This run uses the IHP SG13G2 PDK with a modified .lib file. The gates' delay, capacitance and power values were changed, so the results differ from those of the original IHP SG13G2. The other PDK files (.lef, .gds, wire RC) are unchanged.

==> src/rtl/numbers_pkg.sv <==
// Shared definitions for the numbers collision controller: default sizes,
// the per-number mask type and small arithmetic helpers.
package numbers_pkg;

  localparam int NUMBERS_DEFAULT = 3;
  localparam int COUNT_W_DEFAULT = 4;

  typedef logic [NUMBERS_DEFAULT-1:0] num_mask_t;

  // Number of set bits in a number mask.
  function automatic int popcount(input num_mask_t m);
    int n;
    n = 0;
    for (int i = 0; i < NUMBERS_DEFAULT; i++) begin
      n += int'(m[i]);
    end
    return n;
  endfunction

  // Addition clamped at max_val, used by the hit counter.
  function automatic int sat_add(input int a, input int b, input int max_val);
    return ((a + b) > max_val) ? max_val : (a + b);
  endfunction

endpackage

==> src/rtl/numbers_collision_ctrl_if.sv <==
// Bus between the frame/display side and the collision controller.
// The hitSound signal exists only when NUM_COLL_SOUND_EN is defined.
interface numbers_collision_ctrl_if #(
  parameter int NUMBERS = numbers_pkg::NUMBERS_DEFAULT,
  parameter int COUNT_W = numbers_pkg::COUNT_W_DEFAULT
);
  logic               startOfFrame;
  logic               levelRestart;
  logic               playerDR;
  logic [NUMBERS-1:0] numbersDR;
  logic [NUMBERS-1:0] singleHit;
  logic [NUMBERS-1:0] hitMask;
  logic [COUNT_W-1:0] hitCount;
  logic               allCleared;
`ifdef NUM_COLL_SOUND_EN
  logic               hitSound;
`endif

  // Frame source / display side: drives requests, consumes hit results.
  modport master (
    output startOfFrame, levelRestart, playerDR, numbersDR,
    input  singleHit, hitMask, hitCount, allCleared
`ifdef NUM_COLL_SOUND_EN
    , input hitSound
`endif
  );

  // Collision controller side.
  modport slave (
    input  startOfFrame, levelRestart, playerDR, numbersDR,
    output singleHit, hitMask, hitCount, allCleared
`ifdef NUM_COLL_SOUND_EN
    , output hitSound
`endif
  );
endinterface

==> src/rtl/pulse_stretcher.sv <==
// Stretches a one-cycle trigger into a CYCLES-long pulse; a trigger during
// the pulse restarts it, clr forces it low. Only built with NUM_COLL_SOUND_EN.
`ifdef NUM_COLL_SOUND_EN
module pulse_stretcher #(
  parameter int CYCLES = 16
) (
  input  logic clk,
  input  logic reset,
  input  logic clr,
  input  logic trig,
  output logic pulse
);
  localparam int CW = $clog2(CYCLES + 1);

  logic [CW-1:0] cnt_reg, cnt_next;

  // Reload on trigger, otherwise count down to zero; clear has priority.
  always_comb begin
    cnt_next = cnt_reg;
    if (clr) begin
      cnt_next = '0;
    end else if (trig) begin
      cnt_next = CW'(CYCLES);
    end else if (cnt_reg != '0) begin
      cnt_next = cnt_reg - CW'(1);
    end
  end

  // Counter register.
  always_ff @(posedge clk or posedge reset) begin
    if (reset) begin
      cnt_reg <= '0;
    end else begin
      cnt_reg <= cnt_next;
    end
  end

  assign pulse = (cnt_reg != '0);
endmodule
`endif

==> src/rtl/numbers_collision_ctrl.sv <==
// Per-frame collision arbiter: collects player/number overlaps during a
// frame and, at the next start-of-frame, pulses singleHit for each newly hit
// number, updating the sticky hit mask and a saturating hit count.
// Optional feature macro: NUM_COLL_SOUND_EN adds the hitSound pulse output.
module numbers_collision_ctrl #(
  parameter int NUMBERS   = numbers_pkg::NUMBERS_DEFAULT,
  parameter int COUNT_W   = numbers_pkg::COUNT_W_DEFAULT
`ifdef NUM_COLL_SOUND_EN
  , parameter int SOUND_CYC = 16
`endif
) (
  input logic clk,
  input logic reset,
  numbers_collision_ctrl_if.slave bus
);
  import numbers_pkg::*;

  localparam int CNT_MAX = (1 << COUNT_W) - 1;

  logic [NUMBERS-1:0] overlap;
  logic [NUMBERS-1:0] pending_reg, pending_next;
  logic [NUMBERS-1:0] single_hit_reg, single_hit_next;
  logic [NUMBERS-1:0] hit_mask_reg, hit_mask_next;
  logic [COUNT_W-1:0] hit_count_reg, hit_count_next;
  logic               all_cleared_reg, all_cleared_next;
  int                 pend_pop;

  // Overlap at this pixel, ignoring numbers that are already hidden.
  always_comb begin
    overlap = bus.playerDR ? (bus.numbersDR & ~hit_mask_reg) : '0;
  end

  // How many numbers are waiting to be committed.
  always_comb begin
    pend_pop = 0;
    for (int j = 0; j < NUMBERS; j++) begin
      pend_pop += int'(pending_reg[j]);
    end
  end

  // Collect every cycle; commit on startOfFrame; levelRestart wins over both.
  always_comb begin
    pending_next     = pending_reg | overlap;
    single_hit_next  = '0;
    hit_mask_next    = hit_mask_reg;
    hit_count_next   = hit_count_reg;
    all_cleared_next = &hit_mask_reg;
    if (bus.levelRestart) begin
      pending_next     = '0;
      hit_mask_next    = '0;
      hit_count_next   = '0;
      all_cleared_next = 1'b0;
    end else if (bus.startOfFrame) begin
      single_hit_next = pending_reg;
      hit_mask_next   = hit_mask_reg | pending_reg;
      hit_count_next  = COUNT_W'(sat_add(int'(hit_count_reg), pend_pop, CNT_MAX));
      // The overlap seen on the start-of-frame pixel opens the new frame;
      // numbers being committed right now must not be collected again.
      pending_next    = overlap & ~pending_reg;
    end
  end

  // State registers.
  always_ff @(posedge clk or posedge reset) begin
    if (reset) begin
      pending_reg     <= '0;
      single_hit_reg  <= '0;
      hit_mask_reg    <= '0;
      hit_count_reg   <= '0;
      all_cleared_reg <= 1'b0;
    end else begin
      pending_reg     <= pending_next;
      single_hit_reg  <= single_hit_next;
      hit_mask_reg    <= hit_mask_next;
      hit_count_reg   <= hit_count_next;
      all_cleared_reg <= all_cleared_next;
    end
  end

  assign bus.singleHit  = single_hit_reg;
  assign bus.hitMask    = hit_mask_reg;
  assign bus.hitCount   = hit_count_reg;
  assign bus.allCleared = all_cleared_reg;

`ifdef NUM_COLL_SOUND_EN
  // Sound starts in the same cycle singleHit rises, so trigger on its next value.
  pulse_stretcher #(
    .CYCLES (SOUND_CYC)
  ) u_sound (
    .clk   (clk),
    .reset (reset),
    .clr   (bus.levelRestart),
    .trig  (|single_hit_next),
    .pulse (bus.hitSound)
  );
`endif

endmodule

==> src/flat_wrapper.sv <==
// flat-port wrapper written by rule: the top's interface ports become plain ports
module numbers_collision_ctrl_flat import numbers_pkg::*;
#(
  parameter int NUMBERS   = numbers_pkg::NUMBERS_DEFAULT,
  parameter int COUNT_W   = numbers_pkg::COUNT_W_DEFAULT

)
  (clk, reset, bus_startOfFrame, bus_levelRestart, bus_playerDR, bus_numbersDR, bus_singleHit, bus_hitMask, bus_hitCount, bus_allCleared);
  numbers_collision_ctrl_if #(.NUMBERS(NUMBERS), .COUNT_W(COUNT_W)) bus_i ();
  input logic clk;
  input logic reset;
  input wire logic [$bits(bus_i.startOfFrame)-1:0] bus_startOfFrame;
  input wire logic [$bits(bus_i.levelRestart)-1:0] bus_levelRestart;
  input wire logic [$bits(bus_i.playerDR)-1:0] bus_playerDR;
  input wire logic [$bits(bus_i.numbersDR)-1:0] bus_numbersDR;
  output wire logic [$bits(bus_i.singleHit)-1:0] bus_singleHit;
  output wire logic [$bits(bus_i.hitMask)-1:0] bus_hitMask;
  output wire logic [$bits(bus_i.hitCount)-1:0] bus_hitCount;
  output wire logic [$bits(bus_i.allCleared)-1:0] bus_allCleared;
  assign bus_i.startOfFrame = bus_startOfFrame;
  assign bus_i.levelRestart = bus_levelRestart;
  assign bus_i.playerDR = bus_playerDR;
  assign bus_i.numbersDR = bus_numbersDR;
  assign bus_singleHit = bus_i.singleHit;
  assign bus_hitMask = bus_i.hitMask;
  assign bus_hitCount = bus_i.hitCount;
  assign bus_allCleared = bus_i.allCleared;
  numbers_collision_ctrl #(.NUMBERS(NUMBERS), .COUNT_W(COUNT_W)) u_core (.clk(clk), .reset(reset), .bus(bus_i));
endmodule
==> config.mk <==
export PLATFORM = ihp-sg13g2
export DESIGN_NAME = numbers_collision_ctrl_flat
export DESIGN_NICKNAME = d
export VERILOG_FILES = /design/src/rtl/numbers_pkg.sv /design/src/rtl/numbers_collision_ctrl_if.sv /design/src/rtl/pulse_stretcher.sv /design/src/rtl/numbers_collision_ctrl.sv /design/src/flat_wrapper.sv
export SDC_FILE = /design/constraint.sdc
export NUM_CORES = 1
export LEC_CHECK = 0
export BUFFER_PORTS_ARGS = -buffer_cell sg13g2_buf_2
export CAP_MARGIN = 15
export CORE_AREA = 24 24 87 90
export DETAILED_ROUTE_END_ITERATION = 8
export DIE_AREA = 0 0 111 114
export LIB_FILES = /design/modified/sg13g2_stdcell_typ_1p20V_25C.lib
export SLEW_MARGIN = 20
export SYNTH_ARGS = -nofsm -noshare
export SYNTH_HDL_FRONTEND = slang
export SYNTH_HIERARCHICAL = 1
export SYNTH_SLANG_ARGS = --single-unit
==> constraint.sdc <==
create_clock -name clk -period 1.4 [get_ports clk]
set_clock_uncertainty 0.15 [all_clocks]
set_input_delay 0.07 -clock clk [delete_from_list [all_inputs] [get_ports clk]]
set_output_delay 0.07 -clock clk [all_outputs]
set_load 0.01 [all_outputs]
==> ihp-sg13g2_excerpts/config.mk <==
# Excerpt of ihp-sg13g2/config.mk
# A value set with ?= is a default, which the design's own settings replace.
export DONT_USE_CELLS += \
sg13g2_lgcp_1 \
sg13g2_sighold \
sg13g2_slgcp_1 \
sg13g2_dfrbp_2
export MIN_ROUTING_LAYER    ?= Metal2
export MAX_ROUTING_LAYER    ?= Metal5
==> ihp-sg13g2_excerpts/tech.lef <==
# Excerpt of ihp-sg13g2/lef/sg13g2_tech.lef
LAYER Metal1
  TYPE ROUTING ;
  DIRECTION HORIZONTAL ;
  PITCH 0.42 ;
  WIDTH 0.16 ;
END Metal1
LAYER Metal2
  TYPE ROUTING ;
  DIRECTION VERTICAL ;
  PITCH 0.48 ;
  WIDTH 0.20 ;
END Metal2
LAYER Metal3
  TYPE ROUTING ;
  DIRECTION HORIZONTAL ;
  PITCH 0.42 ;
  WIDTH 0.20 ;
END Metal3
LAYER Metal4
  TYPE ROUTING ;
  DIRECTION VERTICAL ;
  PITCH 0.48 ;
  WIDTH 0.20 ;
END Metal4
LAYER Metal5
  TYPE ROUTING ;
  DIRECTION HORIZONTAL ;
  PITCH 0.42 ;
  WIDTH 0.20 ;
END Metal5
# Excerpt of ihp-sg13g2/lef/sg13g2_stdcell.lef
SITE CoreSite
  CLASS CORE ;
  SIZE 0.48 BY 3.78 ;
END CoreSite
==> ihp-sg13g2_excerpts/setRC.tcl <==
# Excerpt of ihp-sg13g2/setRC.tcl
# kohm/um and pF/um, for estimates until the routed wires are extracted.
set_layer_rc -layer Metal2 -resistance 2.53519E-03 -capacitance 1.69121E-04
set_layer_rc -layer Metal3 -resistance 1.54329E-03 -capacitance 1.82832E-04
set_layer_rc -layer Metal4 -resistance 6.31424E-04 -capacitance 1.66454E-04
set_layer_rc -layer Metal5 -resistance 6.84051E-04 -capacitance 8.57431E-05
set_wire_rc -signal -resistance 2.07259E-03 -capacitance 1.73072E-04
set_wire_rc -clock -resistance 2.48603E-03 -capacitance 1.44812E-04
==> ihp-sg13g2_excerpts/modified/cells.lib <==
/* modified .lib: these are not the original PDK's values */
/* An excerpt, not the whole library; the values are the modified ones that the flow read. It holds,
   for a selection of cell families, the type with the most instances after synthesis (run 1). It
   also covers part of the worst setup path after layout (run 1). Some of that path's arcs have
   their delay table, with only the index points near the path's slews and loads. Of an arc's
   conditions, only those that set its delay on the path are kept. Further tables are examples, with
   their first few index points only. Other cells, attributes and tables are omitted. */
/* /design/modified/sg13g2_stdcell_typ_1p20V_25C.lib (modified) */
library (sg13g2_stdcell_typ_1p20V_25C) {
  delay_model : table_lookup;
  capacitive_load_unit (1,pf);
  leakage_power_unit : "1pW";
  time_unit : "1ns";
  voltage_unit : "1V";
  input_threshold_pct_fall : 50;
  input_threshold_pct_rise : 50;
  nom_voltage : 1.2;
  output_threshold_pct_fall : 50;
  output_threshold_pct_rise : 50;
  slew_lower_threshold_pct_fall : 20;
  slew_lower_threshold_pct_rise : 20;
  slew_upper_threshold_pct_fall : 80;
  slew_upper_threshold_pct_rise : 80;
  power_lut_template (POWER_7x7ds1) {
    variable_1 : input_transition_time;
    variable_2 : total_output_net_capacitance;
  }
  lu_table_template (TIMING_DELAY_7x7ds1) {
    variable_1 : input_net_transition;
    variable_2 : total_output_net_capacitance;
  }
  power_lut_template (passive_POWER_7x1ds1) {
    variable_1 : input_transition_time;
  }
  cell (sg13g2_a21oi_1) {
    area : 9.072;
    cell_leakage_power : 164.847;
    pin (Y) {
      direction : "output";
      function : "!((A1*A2)+B1)";
      internal_power () {
        related_pin : "B1";
        rise_power (POWER_7x7ds1) {
          index_1 ("0.0186, 0.0966");
          index_2 ("0.001, 0.0234, 0.039");
          values ( \
            "0.00308669, 0.00370255, 0.00364574", \
            "0.00300488, 0.00336001, 0.00342612" \
          );
        }
      }
    }
    pin (A1) {
      direction : "input";
      capacitance : 0.00235086;
    }
    pin (A2) {
      direction : "input";
      capacitance : 0.0023786;
    }
    pin (B1) {
      direction : "input";
      capacitance : 0.00224507;
    }
  }
  cell (sg13g2_a22oi_1) {
    area : 10.8486;
    pin (Y) {
      direction : "output";
      function : "!((A1*A2)+(B1*B2))";
      timing () {
        related_pin : "A1";
        timing_sense : negative_unate;
        timing_type : combinational;
        when : "(A2 * B1)";
        cell_fall (TIMING_DELAY_7x7ds1) {
          index_1 ("0.0966, 0.174");
          index_2 ("0.001, 0.0234");
          values ( \
            "0.04413, 0.105391", \
            "0.0559507, 0.127089" \
          );
        }
      }
    }
    pin (A1) {
      direction : "input";
      capacitance : 0.00242082;
    }
    pin (A2) {
      direction : "input";
      capacitance : 0.00241464;
    }
    pin (B1) {
      direction : "input";
      capacitance : 0.00236954;
    }
    pin (B2) {
      direction : "input";
      capacitance : 0.002352;
    }
  }
  cell (sg13g2_and4_1) {
    area : 14.5152;
    cell_leakage_power : 235.459;
    pin (X) {
      direction : "output";
      function : "(A*B*C*D)";
      timing () {
        related_pin : "A";
        timing_sense : positive_unate;
        timing_type : combinational;
        cell_rise (TIMING_DELAY_7x7ds1) {
          index_1 ("0.0186, 0.0966, 0.174");
          index_2 ("0.001, 0.0234, 0.039");
          values ( \
            "0.0819238, 0.141588, 0.174397", \
            "0.103579, 0.163737, 0.196488", \
            "0.121266, 0.182084, 0.215053" \
          );
        }
      }
    }
    pin (A) {
      direction : "input";
      capacitance : 0.00246456;
    }
    pin (B) {
      direction : "input";
      capacitance : 0.00259562;
    }
    pin (C) {
      direction : "input";
      capacitance : 0.00259084;
    }
    pin (D) {
      direction : "input";
      capacitance : 0.00259912;
    }
  }
  cell (sg13g2_buf_1) {
    area : 7.2576;
    pin (X) {
      direction : "output";
      function : "A";
      timing () {
        related_pin : "A";
        timing_sense : positive_unate;
        timing_type : combinational;
        cell_rise (TIMING_DELAY_7x7ds1) {
          index_1 ("0.0186, 0.0966, 0.174");
          index_2 ("0.0234, 0.039");
          values ( \
            "0.100324, 0.138235", \
            "0.129828, 0.167801", \
            "0.148578, 0.186478" \
          );
        }
      }
    }
    pin (A) {
      direction : "input";
      capacitance : 0.00219549;
    }
  }
  cell (sg13g2_buf_2) {
    area : 9.072;
    pin (X) {
      direction : "output";
      function : "A";
      timing () {
        related_pin : "A";
        timing_sense : positive_unate;
        timing_type : combinational;
        cell_fall (TIMING_DELAY_7x7ds1) {
          index_1 ("0.0186, 0.0966");
          index_2 ("0.001, 0.0468");
          values ( \
            "0.0531115, 0.106634", \
            "0.084676, 0.13933" \
          );
        }
      }
    }
    pin (A) {
      direction : "input";
      capacitance : 0.00254068;
    }
  }
  cell (sg13g2_dfrbpq_1) {
    area : 48.9888;
    cell_leakage_power : 857.667;
    pin (Q) {
      direction : "output";
      function : "IQ";
      timing () {
        related_pin : "CLK";
        timing_sense : non_unate;
        timing_type : rising_edge;
        cell_rise (TIMING_DELAY_7x7ds1) {
          index_1 ("0.0186, 0.0966, 0.174");
          index_2 ("0.001, 0.0234");
          values ( \
            "0.0828454, 0.117425", \
            "0.102758, 0.137642", \
            "0.116363, 0.151182" \
          );
        }
      }
    }
    pin (CLK) {
      direction : "input";
      capacitance : 0.00265889;
      internal_power () {
        rise_power (passive_POWER_7x1ds1) {
          index_1 ("0.0186, 0.0966");
          values ( \
            "0.0217622, 0.0210012" \
          );
        }
      }
    }
    pin (D) {
      direction : "input";
      capacitance : 0.00136284;
    }
    pin (RESET_B) {
      direction : "input";
      capacitance : 0.00488319;
    }
    ff (IQ,IQN) {
      clear : "RESET_B'";
      clocked_on : "CLK";
      next_state : "D";
    }
  }
  cell (sg13g2_inv_1) {
    area : 5.4432;
    cell_leakage_power : 56.0728;
    pin (Y) {
      direction : "output";
      function : "!(A)";
      timing () {
        related_pin : "A";
        timing_sense : negative_unate;
        timing_type : combinational;
        cell_rise (TIMING_DELAY_7x7ds1) {
          index_1 ("0.0186, 0.0966");
          index_2 ("0.001, 0.0234");
          values ( \
            "0.0125445, 0.0517871", \
            "0.0242984, 0.0777012" \
          );
        }
      }
    }
    pin (A) {
      direction : "input";
      capacitance : 0.00206456;
    }
  }
  cell (sg13g2_mux2_1) {
    area : 18.144;
    cell_leakage_power : 445.874;
    pin (X) {
      direction : "output";
      function : "(!S*A0)+(S*A1)";
      timing () {
        related_pin : "A0";
        timing_sense : positive_unate;
        timing_type : combinational;
        cell_rise (TIMING_DELAY_7x7ds1) {
          index_1 ("0.0186, 0.0966");
          index_2 ("0.001, 0.0234, 0.039");
          values ( \
            "0.0598771, 0.1134, 0.147043", \
            "0.0867929, 0.140568, 0.174284" \
          );
        }
      }
    }
    pin (A0) {
      direction : "input";
      capacitance : 0.002002;
    }
    pin (A1) {
      direction : "input";
      capacitance : 0.00207692;
    }
    pin (S) {
      direction : "input";
      capacitance : 0.00363622;
    }
  }
  cell (sg13g2_nand2_1) {
    area : 7.2576;
    cell_leakage_power : 138.93;
    pin (Y) {
      direction : "output";
      function : "!(A*B)";
      timing () {
        related_pin : "A";
        timing_sense : negative_unate;
        timing_type : combinational;
        cell_rise (TIMING_DELAY_7x7ds1) {
          index_1 ("0.0186, 0.0966");
          index_2 ("0.001, 0.0234, 0.039");
          values ( \
            "0.0140852, 0.0538534, 0.0806595", \
            "0.0270975, 0.0802981, 0.10806" \
          );
        }
      }
    }
    pin (A) {
      direction : "input";
      capacitance : 0.00268391;
    }
    pin (B) {
      direction : "input";
      capacitance : 0.00276965;
    }
  }
  cell (sg13g2_nor2_1) {
    area : 7.2576;
    cell_leakage_power : 88.7281;
    pin (Y) {
      direction : "output";
      function : "!(A+B)";
      timing () {
        related_pin : "B";
        timing_sense : negative_unate;
        timing_type : combinational;
        cell_rise (TIMING_DELAY_7x7ds1) {
          index_1 ("0.0186, 0.0966, 0.174");
          index_2 ("0.001, 0.0234, 0.039");
          values ( \
            "0.0354437, 0.167884, 0.257977", \
            "0.0583183, 0.203188, 0.293381", \
            "0.0706742, 0.236449, 0.327929" \
          );
        }
      }
    }
    pin (A) {
      direction : "input";
      capacitance : 0.00231092;
    }
    pin (B) {
      direction : "input";
      capacitance : 0.00221849;
    }
  }
  cell (sg13g2_o21ai_1) {
    area : 9.072;
    cell_leakage_power : 119.042;
    pin (Y) {
      direction : "output";
      function : "!((A1+A2)*B1)";
      timing () {
        related_pin : "A1";
        timing_sense : negative_unate;
        timing_type : combinational;
        cell_rise (TIMING_DELAY_7x7ds1) {
          index_1 ("0.0186, 0.0966, 0.174");
          index_2 ("0.001, 0.0234");
          values ( \
            "0.0561469, 0.187847", \
            "0.0800926, 0.215067", \
            "0.0956626, 0.238363" \
          );
        }
      }
      internal_power () {
        related_pin : "B1";
        rise_power (POWER_7x7ds1) {
          index_1 ("0.0186, 0.0966, 0.174");
          index_2 ("0.001, 0.0234, 0.039");
          values ( \
            "0.0025029, 0.00326191, 0.00325064", \
            "0.00227624, 0.00291308, 0.00297067", \
            "0.00249538, 0.00269929, 0.00290081" \
          );
        }
      }
    }
    pin (A1) {
      direction : "input";
      capacitance : 0.00313554;
    }
    pin (A2) {
      direction : "input";
      capacitance : 0.00310676;
    }
    pin (B1) {
      direction : "input";
      capacitance : 0.00298496;
    }
  }
  cell (sg13g2_xnor2_1) {
    area : 14.5152;
    cell_leakage_power : 264.883;
    pin (Y) {
      direction : "output";
      function : "!(A^B)";
      timing () {
        related_pin : "A";
        timing_sense : non_unate;
        timing_type : combinational;
        cell_rise (TIMING_DELAY_7x7ds1) {
          index_1 ("0.0186, 0.0966");
          index_2 ("0.001, 0.0234, 0.039");
          values ( \
            "0.0462367, 0.158453, 0.234895", \
            "0.0696471, 0.185796, 0.262547" \
          );
        }
      }
    }
    pin (A) {
      direction : "input";
      capacitance : 0.00449743;
    }
    pin (B) {
      direction : "input";
      capacitance : 0.00407065;
    }
  }
}
# results with the modified .lib
# Word level (Yosys, flattened, before mapping)

Cells that the tools add are included.

Add/sub/neg operators: 3
$lt $le $gt $ge: 1
Multiplexer cells: 11
Bitwise operators: 6
Reduce and logical (&&, ||, !) cells: 2

Operators with widths:

| operator            | count |
|---|---|
| $add 32x2->32       | 1 |
| $add 5x32->32       | 1 |
| $gt 32x5->1 const B | 1 |
| $mux 3              | 7 |
| $mux 4              | 3 |
| $and 3x3->3         | 2 |
| $not 3->3           | 2 |
| $or 3x3->3          | 2 |
| $reduce_and 3->1    | 1 |
| $add 1x1->2         | 1 |
| $reduce_bool 2->1   | 1 |
| $mux 1              | 1 |

Register bits: 14
Input bits: 8
Output and inout bits: 11
Logic and storage cells: 28

# Logic depth before layout (Yosys ltp)

Gate-level depths: netlist (run 1).

Depth in word-level cells: 7
Mapped depth: 4

# Worst setup path before layout (run 1)

No wires, ideal clock.

Path kind: reg2reg
Start point: reg u_core.pending_reg[2]
End point: reg u_core.hit_count_reg[0] (netlist: u_core/bus.hitCount[0])
Library setup time: 0.067 ns
Data arrival time: 0.465 ns
Required time: 1.183 ns
Path slack: 0.718 ns
Cell stages (with the launch flop): 5
Buffers on the path: 0
Clock period less this slack: 0.682 ns
Cells stage by stage: dfrbpq_1 xnor2_1 xnor2_1 mux2_1 a221oi_1

Word-level cells in the longest chain between the ends: 6

RTL lines:

| element                  | RTL line                     | text |
|---|---|---|
| start: declaration       | numbers_collision_ctrl.sv:21 | `logic [NUMBERS-1:0] pending_reg, pending_next;` |
| start signal: assignment | numbers_collision_ctrl.sv:72 | `pending_reg <= pending_next;` |
| $add 32x2->32 *          | numbers_collision_ctrl.sv:37 | `pend_pop += int'(pending_reg[j]);` |
| $add 5x32->32 *          | numbers_pkg.sv:22            | `return ((a + b) > max_val) ? max_val : (a + b);` |
| $gt 32x5->1              | numbers_pkg.sv:22            |  |
| $mux 4 *                 | numbers_pkg.sv:22            |  |
| $mux 4 *                 | numbers_collision_ctrl.sv:53 | `end else if (bus.startOfFrame) begin` |
| $mux 4 *                 | numbers_collision_ctrl.sv:48 | `if (bus.levelRestart) begin` |
| end signal: assignment   | numbers_collision_ctrl.sv:75 | `hit_count_reg <= hit_count_next;` |
| end: declaration         | numbers_collision_ctrl.sv:24 | `logic [COUNT_W-1:0] hit_count_reg, hit_count_next;` |

Mark *: on every way between the ends. The rest lies on a longest branch, timed or not. The select of a mux whose other input is x is not followed.
A chain may end at the register's enable or synchronous reset.

# Worst setup path in the final report (run 1)

Start point: in bus_startOfFrame
End point: reg u_core.pending_reg[2]

Word-level cells in the longest chain between the ends: 2

RTL lines:

| element                          | RTL line                     | text |
|---|---|---|
| start: declaration               | flat_wrapper.sv:12           | `input wire logic [$bits(bus_i.startOfFrame)-1:0] bus_startOfFrame;` |
| $mux 3                           | numbers_collision_ctrl.sv:53 |  |
| $mux 3                           | numbers_collision_ctrl.sv:48 |  |
| named net u_core.pending_next[2] | numbers_collision_ctrl.sv:21 |  |

The timed path passes the listed nets, and every way through them passes these cells.

# Use of the excerpt's cells after synthesis (run 1)

Cells by type:

| library cell                  | count | area of all instances (um2) |
|---|---|---|
| dfrbpq_1                      | 14    | 685.8 |
| inv_1                         | 8     | 43.5 |
| a21oi_1                       | 7     | 63.5 |
| o21ai_1                       | 6     | 54.4 |
| nor2_1                        | 6     | 43.5 |
| nand2_1                       | 5     | 36.3 |
| and4_1                        | 3     | 43.5 |
| xnor2_1                       | 2     | 29.0 |
| a22oi_1                       | 2     | 21.7 |
| mux2_1                        | 1     | 18.1 |
| types not in the excerpt (12) | 22    | 277.6 |
| all cells                     | 76    | 1317.2 |

# Slew, load and delay along the final worst setup path (run 1)

Loads are pin plus wire capacitance. Wire resistance can move a delay away from a plain table lookup.

Path kind: in2reg
Arrival at the input port: 0.0700 ns

Arc by arc:

| library cell  | pins    | transitions  | input wire delay (ns) | slew at the input (ns) | output load (pF) | arc delay (ns) |
|---|---|---|---|---|---|---|
| dlygate4sd3_1 | A -> X  | fall -> fall | 0.0001                | 0.0001                 | 0.0052           | 0.3162 |
| buf_2         | A -> X  | fall -> fall | 0.0001                | 0.0374                 | 0.0191           | 0.0818 |
| inv_1         | A -> Y  | fall -> rise | 0.0003                | 0.0361                 | 0.0116           | 0.0353 |
| buf_1         | A -> X  | rise -> rise | 0.0001                | 0.0343                 | 0.0335           | 0.1304 |
| a22oi_1       | A1 -> Y | rise -> fall | 0.0005                | 0.1235                 | 0.0036           | 0.0557 |
| dlygate4sd3_1 | A -> X  | fall -> fall | 0.0000                | 0.0374                 | 0.0044           | 0.3317 |
| nor2_1        | B -> Y  | fall -> rise | 0.0000                | 0.0355                 | 0.0036           | 0.0563 |

Data arrival time: 1.0785 ns
Required time: 1.3324 ns
Path slack: 0.2539 ns

# results with the modified .lib
==> results of run 1 <==
[layout make-up]
cell class	instances	area, um2	share of cell area [%]
flip-flops and latches	14	686	41.0
clock buffers	3	27.2	1.63
repair buffers	31	330	19.7
multi-input cells	53	581	34.7
inverters	9	50.8	3.03
[report_power, final]
part	switching, mW	internal (mW)	total [mW]
registers	0.00872	1.09	1.10
logic	0.0384	0.0556	0.0941
clock network	0.0770	0.0536	0.131
[cells in the mapped netlist (all sizes together), types with 3 or more instances]
cell     n
a21oi    7
a221oi   3
and4     4
dfrbpq  14
inv      9
nand2    5
nor2     7
nor3     4
nor4     4
o21ai    6
[stage by stage]
step / power [mW] / area [um2] / hold slack, ps / setup WS, ps / instances
after floorplan: 1.16 / 1320 / -51.9 / 718 / 76
after global placement: 1.19 / 1520 / 11.9 / 631 / 99
after detailed placement: 1.19 / 1520 / 9.09 / 578 / 99
after CTS: 1.33 / 1670 / 23.7 / 279 / 110
after global routing: 1.35 / 1670 / 33.6 / 214 / 110
final: 1.32 / 1670 / 20.7 / 254 / 110
[kinds of logic after synthesis]
family	after synthesis	synth area share, %
AND/OR/NAND/NOR	30	24.7
AO/OA/AOI/OAI	20	15.8
flip-flops	14	52.1
buffers and inverters	9	3.86
XOR/XNOR	2	2.20
multiplexers	1	1.38
[layout by cell type, fill, tap and decap left out]
cell / count
sg13g2_buf_2: 21
sg13g2_dfrbpq_1: 14
sg13g2_dlygate4sd3_1: 8
sg13g2_inv_1: 8
sg13g2_a21oi_1: 7
sg13g2_nor2_1: 6
sg13g2_o21ai_1: 6
sg13g2_nand2_1: 5
sg13g2_buf_1: 5
sg13g2_nor3_1: 4
sg13g2_and4_1: 3
sg13g2_nor4_2: 3
sg13g2_a221oi_1: 3
sg13g2_a21o_1: 2
sg13g2_a22oi_1: 2
sg13g2_nand4_1: 2
sg13g2_nor2b_1: 2
sg13g2_xnor2_1: 2
sg13g2_inv_2: 1
sg13g2_nor2_2: 1
sg13g2_and2_1: 1
sg13g2_mux2_1: 1
sg13g2_nor4_1: 1
sg13g2_and4_2: 1
sg13g2_and3_1: 1
[repair_timing]
action / CTS / global route
setup buffers: 0 / 0
hold endpoints to repair: 16 / 0
endpoints found under the setup margin: 0 / 0
hold buffers: 8 / 0
[worst register-to-register path, delay by kind of cell, from the launching register on]
kind            cells  stage delay, ps
flops               1             120
simple gates        3             330
buf+inv             1             110
compound gates      1              80
[how the worst max path moves through the flow]
stage / to
finish: u_core/pending_reg[2]
global route: u_core/pending_reg[2]
CTS: u_core/pending_reg[2]
detailed placement: u_core/bus.hitCount[0]
global placement: u_core/bus.hitCount[2]
floorplan: u_core/bus.hitCount[0]
[layer usage]
metal	up-vias	wire (um)	GRT usage, %
Metal3	16	1250	4.89
Metal1	358	-	-
Metal4	0	58	0
Metal5	-	0	0
Metal2	331	1430	7.87
==> qor.tcl, run 1 <==
set qor(final_layout_net_count) 120
set qor(yosys_warn_count) 4
set qor(crit_path_max_fanout) 8
set qor(post_cts_resized) 0
set qor(grt_max_degree) 9
set qor(synth_top_cell_area_share_pct) 52.1
set qor(n_fill_cell) 245
set qor(syn_avg_cell_area_um2) 17.3
set qor(route.final.wire_length_um) 2740
set qor(critPathTopFamily) {buffers and inverters}
set qor(detailroute.via_count) 705
set qor(place_hpwl_um) 2120
set qor(post_synth_instance_area_mm2) 0.00132
set qor(wp_buf_inv) 5
set qor(gp_routability_congestion) 0.509
set qor(post-route-period-util_pct) 81.9
set qor(first_global_vias) 660
set qor(grt.overflow.total) 0
set qor(htree_num_levels) 1
set qor(crit_path_top_delay_cell) {sg13g2_dlygate4sd3_1}
set qor(mappedNetlistNets) 84
set qor(worst_reg2reg_setup_slack_ps) 560
set qor(area.growth.synth_to_final_pct) 27.1
set qor(critical_path.most_common_cell) {sg13g2_dlygate4sd3_1}
set qor(vdd_drop_max_v) 0.00267
set qor(floorplan.core_area_mm2) 0.00380
set qor(route.detailed.wl_per_inst_um) 24.9
set qor(die_height_um) 114
set qor(cts-buffers-inserted) 3
set qor(worst-endpoint-arrival_ps) 1080
set qor(final_max_slew_viol_count) 0
set qor(num_rows) 16
set qor(drv_fanout) 0
set qor(post-route-util_pct) 44.0
set qor(drt_drc_violations_left) 0
set qor(clock_sinks) 14
set qor(timing.setup.tns_ps) 0
set qor(largest_register_ffs) 4
set qor(die_width_um) 111
set qor(drv_cap) 0
set qor(cell_accounting_for_the_most_synthesized_area) {sg13g2_dfrbpq_1}
set qor(worst_hold_path.num_cells) 2
set qor(clkLatencyLatePin_ps) 150
set qor(antenna_diode_count) 0
set qor(clk_transition_reported_paths_ps) 60
set qor(antenna_found_initial) 0
set qor(worst_setup_path_start_kind) {input port}
set qor(synthFlopType) {sg13g2_dfrbpq_1}
set qor(n_tap_cell) 0
set qor(tritoncts_clock_tree) {built}
set qor(critical_path_cell_count) 7
set qor(worst_hold_path_type) {flop to flop}
set qor(hp-start) {u_core/bus.hitMask[0]}
set qor(cts.root.buffer_cell) {sg13g2_buf_2}
set qor(cts-root-to-sink-buffers) 2
set qor(rr_startpoint) {u_core/pending_reg[2]}
set qor(hold-path-endpoint) {u_core/bus.hitMask[0]}
set qor(drive_above_1_share_pct) 24.5
set qor(critPathKind) {input port to flop}
set qor(fmax_mhz) 873
set qor(ant_nets) 0
set qor(top_area_cells_in_the_synthesized_netlist) {sg13g2_dfrbpq_1, sg13g2_nor4_2, sg13g2_a21oi_1, sg13g2_o21ai_1, sg13g2_a221oi_1}
set qor(finalHoldViolations) 0
set qor(finalWorstPathRequiredPeriod_ps) 1150
set qor(die_area_mm2) 0.0127
set qor(rsz0062_at_grt) {false}
set qor(grt_pass1_wl_um) 4130
set qor(vias_per_cell) 6.41
set qor(cp-startpoint) {bus_startOfFrame}
set qor(slew-limit-headroom_pct) 92.5
set qor(synth-seq-area-share_pct) 52.1
set qor(synth_cell_types) 22
set qor(critical_path.endpoint_type) {flop}
set qor(run_status) {completed}
set qor(worst_slew_pin_slew_ps) 189
set qor(initial_core_util_pct) 34.6
set qor(design.portCount) 19
set qor(synthesis.instances) 76
set qor(leakagePower_nw) 264
set qor(crit_path_cell_trace) {dlygate4sd3_1 > buf_2 > inv_1 > buf_1 > a22oi_1 > dlygate4sd3_1 > nor2_1}
set qor(crit-reg2reg-capture) {u_core/bus.hitCount[1]}
set qor(drt-initial-drc-count) 75
set qor(drt_first_pass_iters) 4
set qor(finalSetupViolCount) 0
set qor(ys_ff_latch) 14
set qor(timing.critical_path.slowest_cell_delay_ps) 330
set qor(io_buffers) 18
set qor(grt_util_all_layers_pct) 3.09
set qor(worst_reg_to_reg_path_cell_count) 5
set qor(worst_ep_required_time_ps) 1330
set qor(powerDensity_mw_per_mm2) 790
Power figures use the tool's default switching activity.
==> inputs of run 2 (changes only) <==
- clock period: 1.4 -> 0.95 ns (I/O delays scaled with it)
# results with the modified .lib
==> qor.tcl, run 2 (synthesized netlist as in run 1, its figures left out) <==
set qor(run_status) {completed}
set qor(die_width_um) 111 ;# unchanged
set qor(total_routed_wire_length_on_the_metal2_layer_um) 1300 ;# -9.2%
set qor(drt_drc_violations_left) 0 ;# unchanged
set qor(post-place-ws_ps) 127 ;# -450 ps
set qor(cts-root-to-sink-buffers) 2 ;# unchanged
set qor(initial_core_util_pct) 34.6 ;# unchanged
set qor(clk_transition_reported_paths_ps) 60 ;# about the same
set qor(report.power.total_mw) 1.95 ;# +47%
set qor(final_cell_count_no_fill) 110 ;# unchanged
set qor(vias_per_cell) 6.48 ;# +1.1%
set qor(worst_hold_path_type) {flop to flop}
set qor(critical_path.most_common_cell) {sg13g2_dlygate4sd3_1}
set qor(route.detailed.wl_per_inst_um) 24.8 ;# -0.26%
set qor(multiInputGateArea_um2) 581 ;# unchanged
set qor(timing.critical_path.slowest_cell_delay_ps) 330 ;# about the same
set qor(endpoint) {u_core/pending_reg[0]}
set qor(die_area_mm2) 0.0127 ;# unchanged
set qor(num_rows) 16 ;# unchanged
set qor(most-common-layout-cells) {sg13g2_buf_2, sg13g2_dfrbpq_1, sg13g2_dlygate4sd3_1, sg13g2_inv_1, sg13g2_a21oi_1}
set qor(fmax_mhz) 1100
set qor(tritoncts_clock_tree) {built}
set qor(n_tap_cell) 0 ;# unchanged
set qor(crit-reg2reg-capture) {u_core/bus.hitCount[0]}
set qor(htree_num_levels) 1 ;# unchanged
set qor(floorplan.core_area_mm2) 0.00380 ;# unchanged
set qor(drive_above_1_share_pct) 25.5 ;# +0.91 points
set qor(antenna_found_initial) 0 ;# unchanged
set qor(crit_path_top_delay_cell) {sg13g2_dlygate4sd3_1}
set qor(drv_fanout) 0 ;# unchanged
set qor(clock_sinks) 14 ;# unchanged
set qor(worst_setup_path_start_kind) {input port}
set qor(die_height_um) 114 ;# unchanged
set qor(slew-limit-headroom_pct) 93.6 ;# +1.2 points
set qor(ant_nets) 0 ;# unchanged
set qor(vdd_drop_max_v) 0.00578 ;# +120%
set qor(final_max_slew_viol_count) 0 ;# unchanged
set qor(worst_reg2reg_setup_slack_ps) 80 ;# -480 ps
set qor(finalSetupViolCount) 0 ;# unchanged
set qor(cp-startpoint) {bus_playerDR}
set qor(leakagePower_nw) 264 ;# -0.26%
set qor(grt_util_all_layers_pct) 3.30 ;# +0.21 points
set qor(antenna_diode_count) 0 ;# unchanged
set qor(timing.setup.tns_ps) 0 ;# unchanged
set qor(drt_first_pass_iters) 4 ;# unchanged
set qor(post-route-period-util_pct) 96.0
set qor(n_fill_cell) 247 ;# +0.82%
set qor(cts-buffers-inserted) 3 ;# unchanged
set qor(design.portCount) 19 ;# unchanged
set qor(area.growth.synth_to_final_pct) 27.3
set qor(postCtsSetupBuffers) 0 ;# unchanged
set qor(rsz0062_at_grt) {false}
set qor(worst_ep_required_time_ps) 890 ;# -440 ps
set qor(powerDensity_mw_per_mm2) 1160 ;# +47%
set qor(grt_pass1_wl_um) 4560 ;# +10%
set qor(post_cts_resized) 0 ;# unchanged
set qor(wl_metal4_um) 121 ;# +110%
set qor(grt.overflow.total) 0 ;# unchanged
set qor(finalHoldViolations) 0 ;# unchanged
set qor(worst_reg_to_reg_path_cell_count) 5 ;# unchanged
set qor(critPathKind) {input port to flop}
set qor(gp_routability_congestion) 0.510 ;# +0.26%
set qor(grt_max_degree) 9 ;# unchanged
set qor(io_buffers) 18 ;# unchanged
set qor(seq_area_um2) 686 ;# unchanged
set qor(detailroute.via_count) 713 ;# +1.1%
set qor(drv_cap) 0 ;# unchanged
set qor(place.detailed.instances) 99 ;# unchanged
set qor(most_common_cell_after_layout_fill_and_taps_aside) {sg13g2_buf_2}
set qor(worst-endpoint-arrival_ps) 850 ;# -230 ps
set qor(first_global_vias) 740 ;# +12%
set qor(hold-worst-slack_ps) 25.0 ;# +4.35 ps
set qor(final_layout_net_count) 120 ;# unchanged
set qor(finalWorstPathRequiredPeriod_ps) 912
set qor(crit_path_max_fanout) 3 ;# -5
set qor(crit_path_cell_trace) {dlygate4sd3_1 > buf_2 > nand4_1 > dlygate4sd3_1 > a21oi_1}
set qor(largest_register_ffs) 4 ;# unchanged
set qor(worst_slew_pin_slew_ps) 160 ;# -29.3 ps
set qor(rr_startpoint) {u_core/pending_reg[2]}
set qor(drt-initial-drc-count) 86 ;# +15%
set qor(clkLatencyLatePin_ps) 150 ;# about the same
set qor(critical_path.endpoint_type) {flop}
set qor(cts.root.buffer_cell) {sg13g2_buf_2}
set qor(route.final.wire_length_um) 2730 ;# -0.26%
set qor(place_hpwl_um) 2180 ;# +3.1%
set qor(metal3_wirelength_um) 1310 ;# +5.0%
set qor(post-route-worst-setup-slack_ps) 37.6 ;# -216 ps
-- run 2: cell count changes in the layout (fill, tap and decap cells not counted) --
cell | before | now
sg13g2_buf_1 | 5 | 4
sg13g2_buf_2 | 21 | 22
-- run 2: area by class of cell --
class | instances | share of cell area, %
clock buffer | 3 | 1.62
timing repair buffer | 31 | 19.8
sequential | 14 | 40.9
inverter | 9 | 3.03
multi-input combinational | 53 | 34.6
-- run 2: power breakdown --
part / internal [mW] / switching (mW)
logic: 0.0804 / 0.0542
registers: 1.60 / 0.0142
clock network: 0.0792 / 0.116
total: 1.76 / 0.185
-- run 2: worst max-delay path, delay by kind of cell --
kind | cells | cell delay (ps)
buffers and inverters | 3 | 700
AND/OR/NAND/NOR | 1 | 60
AO/OA/AOI/OAI | 1 | 40
-- run 2: timing repair --
| action | CTS | global route |
|---|---|---|
| endpoints found under the hold margin | 20 | 0 |
| setup endpoints to repair | 0 | 1 |
| hold buffers | 9 | 0 |
-- run 2: how the worst min path moves through the flow --
stage,from,endpoint,slack (ps),depth (start not counted)
2_1_floorplan,bus_levelRestart,u_core/pending_reg[0],-70,1
3_3_place_gp,u_core/bus.hitCount[3],u_core/bus.hitCount[3],20,2
3_5_place_dp,u_core/bus.hitCount[3],u_core/bus.hitCount[3],20,2
4_1_cts,u_core/bus.hitMask[0],u_core/bus.allCleared,30,1
5_1_grt,u_core/bus.hitMask[0],u_core/bus.allCleared,40,1
6_report,u_core/bus.hitMask[0],u_core/bus.allCleared,30,1
-- run 2: metrics by stage --
stage | utilization (%) | instance area (um2)
after floorplan | - | 1320
after global placement | 39.9 | 1520
after detailed placement | 39.9 | 1520
after CTS | 44.5 | 1690
after global routing | 44.1 | 1680
final | 44.1 | 1680
-- run 2: metal layers --
metal   global-route usage, %  up-vias  share of wire (%)
Metal1                      -      358                  -
Metal2                   8.18      329                 48
Metal3                   5.40       26                 48
Metal4                      0        0                4.4
Metal5                      0        -                  0
==> inputs of run 3 (changes only) <==
- CORE_AREA: 24 24 87 90 -> 20 20 83 86
- DIE_AREA: 0 0 111 114 -> 0 0 103 106
- MAX_ROUTING_LAYER: unset -> Metal4
# results with the modified .lib
==> qor.tcl, run 3 (synthesized netlist as in run 1, its figures left out) <==
set qor(run_status) {completed}
set qor(drv_fanout) 0 ;# unchanged
set qor(first_global_vias) 684 ;# -7.6%
set qor(worst_hold_path_type) {flop to flop}
set qor(critical_path.endpoint_type) {flop}
set qor(design.portCount) 19 ;# unchanged
set qor(critPathKind) {input port to flop}
set qor(slew-limit-headroom_pct) 93.9 ;# +0.26 points
set qor(worst_reg2reg_setup_slack_ps) 100 ;# +20 ps
set qor(final_layout_net_count) 121 ;# +0.83%
set qor(grt_util_all_layers_pct) 5.13 ;# +1.8 points
set qor(most-common-layout-cells) {sg13g2_buf_2, sg13g2_dfrbpq_1, sg13g2_dlygate4sd3_1}
set qor(area.growth.synth_to_final_pct) 28.5
set qor(vdd_drop_max_v) 0.00363 ;# -37%
set qor(drt_drc_violations_left) 0 ;# unchanged
set qor(worst_reg_to_reg_path_cell_count) 4 ;# -1
set qor(crit-reg2reg-capture) {u_core/pending_reg[0]}
set qor(hold-path-endpoint) {u_core/bus.allCleared}
set qor(route.detailed.wl_per_inst_um) 25.0 ;# +0.70%
set qor(finalHoldViolations) 0 ;# unchanged
set qor(leakagePower_nw) 264 ;# +0.22%
set qor(report.power.total_mw) 1.95 ;# +0.10%
set qor(floorplan.core_area_mm2) 0.00377 ;# -0.76%
set qor(io_buffers) 18 ;# unchanged
set qor(die_area_mm2) 0.0109 ;# -14%
set qor(post-route-period-util_pct) 97.7 ;# +1.6 points
set qor(placedInstanceArea_mm2) 0.00152 ;# unchanged
set qor(die_height_um) 106 ;# -7.0%
set qor(worst_setup_path_start_kind) {input port}
set qor(antenna_diode_count) 0 ;# unchanged
set qor(htree_num_levels) 1 ;# unchanged
set qor(drive_above_1_share_pct) 25.2 ;# -0.23 points
set qor(clock_sinks) 14 ;# unchanged
set qor(rsz0062_at_grt) {false}
set qor(grt_pass1_wl_um) 4360 ;# -4.3%
set qor(post_cts_hold_buffer_count) 9 ;# unchanged
set qor(worst_ep_required_time_ps) 890 ;# about the same
set qor(cts-root-to-sink-buffers) 2 ;# unchanged
set qor(cts.root.buffer_cell) {sg13g2_buf_2}
set qor(postCtsSetupBuffers) 0 ;# unchanged
set qor(clkLatencyLatePin_ps) 150 ;# about the same
set qor(drt-initial-drc-count) 133 ;# +55%
set qor(timing.setup.tns_ps) 0 ;# unchanged
set qor(finalSetupViolCount) 0 ;# unchanged
set qor(gp_routability_congestion) 0.599 ;# +17%
set qor(finalWorstPathRequiredPeriod_ps) 928 ;# +15.3 ps
set qor(largest_register_ffs) 4 ;# unchanged
set qor(crit_path_max_fanout) 3 ;# unchanged
set qor(place_hpwl_um) 2120 ;# -2.7%
set qor(route.final.wire_length_um) 2780 ;# +1.6%
set qor(most_common_cell_after_layout_fill_and_taps_aside) {sg13g2_buf_2}
set qor(tritoncts_clock_tree) {built}
set qor(post-route-worst-setup-slack_ps) 22.3 ;# -15.3 ps
set qor(num_rows) 16 ;# unchanged
set qor(postLayoutCellArea_mm2) 0.00169 ;# +0.97%
set qor(die_width_um) 103 ;# -7.2%
set qor(cts-buffers-inserted) 3 ;# unchanged
set qor(grt.overflow.total) 0 ;# unchanged
set qor(antenna_found_initial) 0 ;# unchanged
set qor(worst_slew_pin_slew_ps) 153 ;# -6.56 ps
set qor(final_max_slew_viol_count) 0 ;# unchanged
set qor(grt_max_degree) 9 ;# unchanged
set qor(initial_core_util_pct) 34.9 ;# +0.27 points
set qor(n_tap_cell) 0 ;# unchanged
set qor(ant_nets) 0 ;# unchanged
set qor(drv_cap) 0 ;# unchanged
set qor(drt_first_pass_iters) 4 ;# unchanged
set qor(post_cts_resized) 0 ;# unchanged
set qor(hp-start) {u_core/bus.hitMask[0]}
set qor(post-place-ws_ps) 140 ;# +12.9 ps
set qor(clk_transition_reported_paths_ps) 70 ;# about the same
set qor(fmax_mhz) 1080 ;# -1.7%
set qor(worst-endpoint-arrival_ps) 870 ;# +20 ps
set qor(detailroute.via_count) 698 ;# -2.1%
set qor(powerDensity_mw_per_mm2) 1150 ;# -0.86%
set qor(rr_startpoint) {u_core/pending_reg[0]}
set qor(worst_hold_path.num_cells) 1 ;# unchanged
set qor(vias_per_cell) 6.29 ;# -3.0%
[run 3: cell count changes in the layout (fill, tap and decap cells not counted)]
cell,change
sg13g2_dlygate4sd3_1,+1
[run 3: worst max-delay path by stage]
stage | startpoint | end | slack [ps] | depth (start not counted)
6_report | bus_playerDR | u_core/pending_reg[0] | 20 | 5
5_1_grt | bus_playerDR | u_core/pending_reg[0] | 20 | 5
4_1_cts | bus_playerDR | u_core/pending_reg[0] | 50 | 5
3_5_place_dp | u_core/pending_reg[2] | u_core/bus.hitCount[2] | 140 | 5
3_3_place_gp | u_core/pending_reg[2] | u_core/bus.hitCount[1] | 190 | 5
2_1_floorplan | u_core/pending_reg[2] | u_core/bus.hitCount[0] | 270 | 4
[run 3: final cells by class]
cell class / instances / area [um2]
Clock buffer: 3 / 27.2
Fill cell: 225 / 2080
Inverter: 9 / 50.8
Multi-Input combinational cell: 53 / 581
Sequential cell: 14 / 686
Timing Repair Buffer: 32 / 348
[run 3: layer usage]
metal	track usage, %	vias to the layer above	wire (um)
Metal5	-	-	0
Metal4	0	0	55
Metal3	5.07	18	1100
Metal2	10.3	319	1620
Metal1	-	361	-
[run 3: power breakdown]
group | internal, mW | total (mW) | switching [mW]
combinational | 0.0838 | 0.140 | 0.0562
sequential | 1.60 | 1.62 | 0.0137
clock | 0.0791 | 0.192 | 0.113
[run 3: metrics by stage]
stage / cells / util (%) / hold WS, ps
CTS: 111 / 44.9 / 25.4
finish: 111 / 44.9 / 24.4
global placement: 99 / 40.2 / 12.7
detailed placement: 99 / 40.2 / 15.1
global route: 111 / 44.9 / 34.7
floorplan: 76 / - / -74.4
[run 3: critical path, cell delays in order]
cell and delay (ps):
sg13g2_dlygate4sd3_1 300, sg13g2_buf_2 70, sg13g2_nand4_1 70, sg13g2_dlygate4sd3_1 340, sg13g2_a21oi_1 40
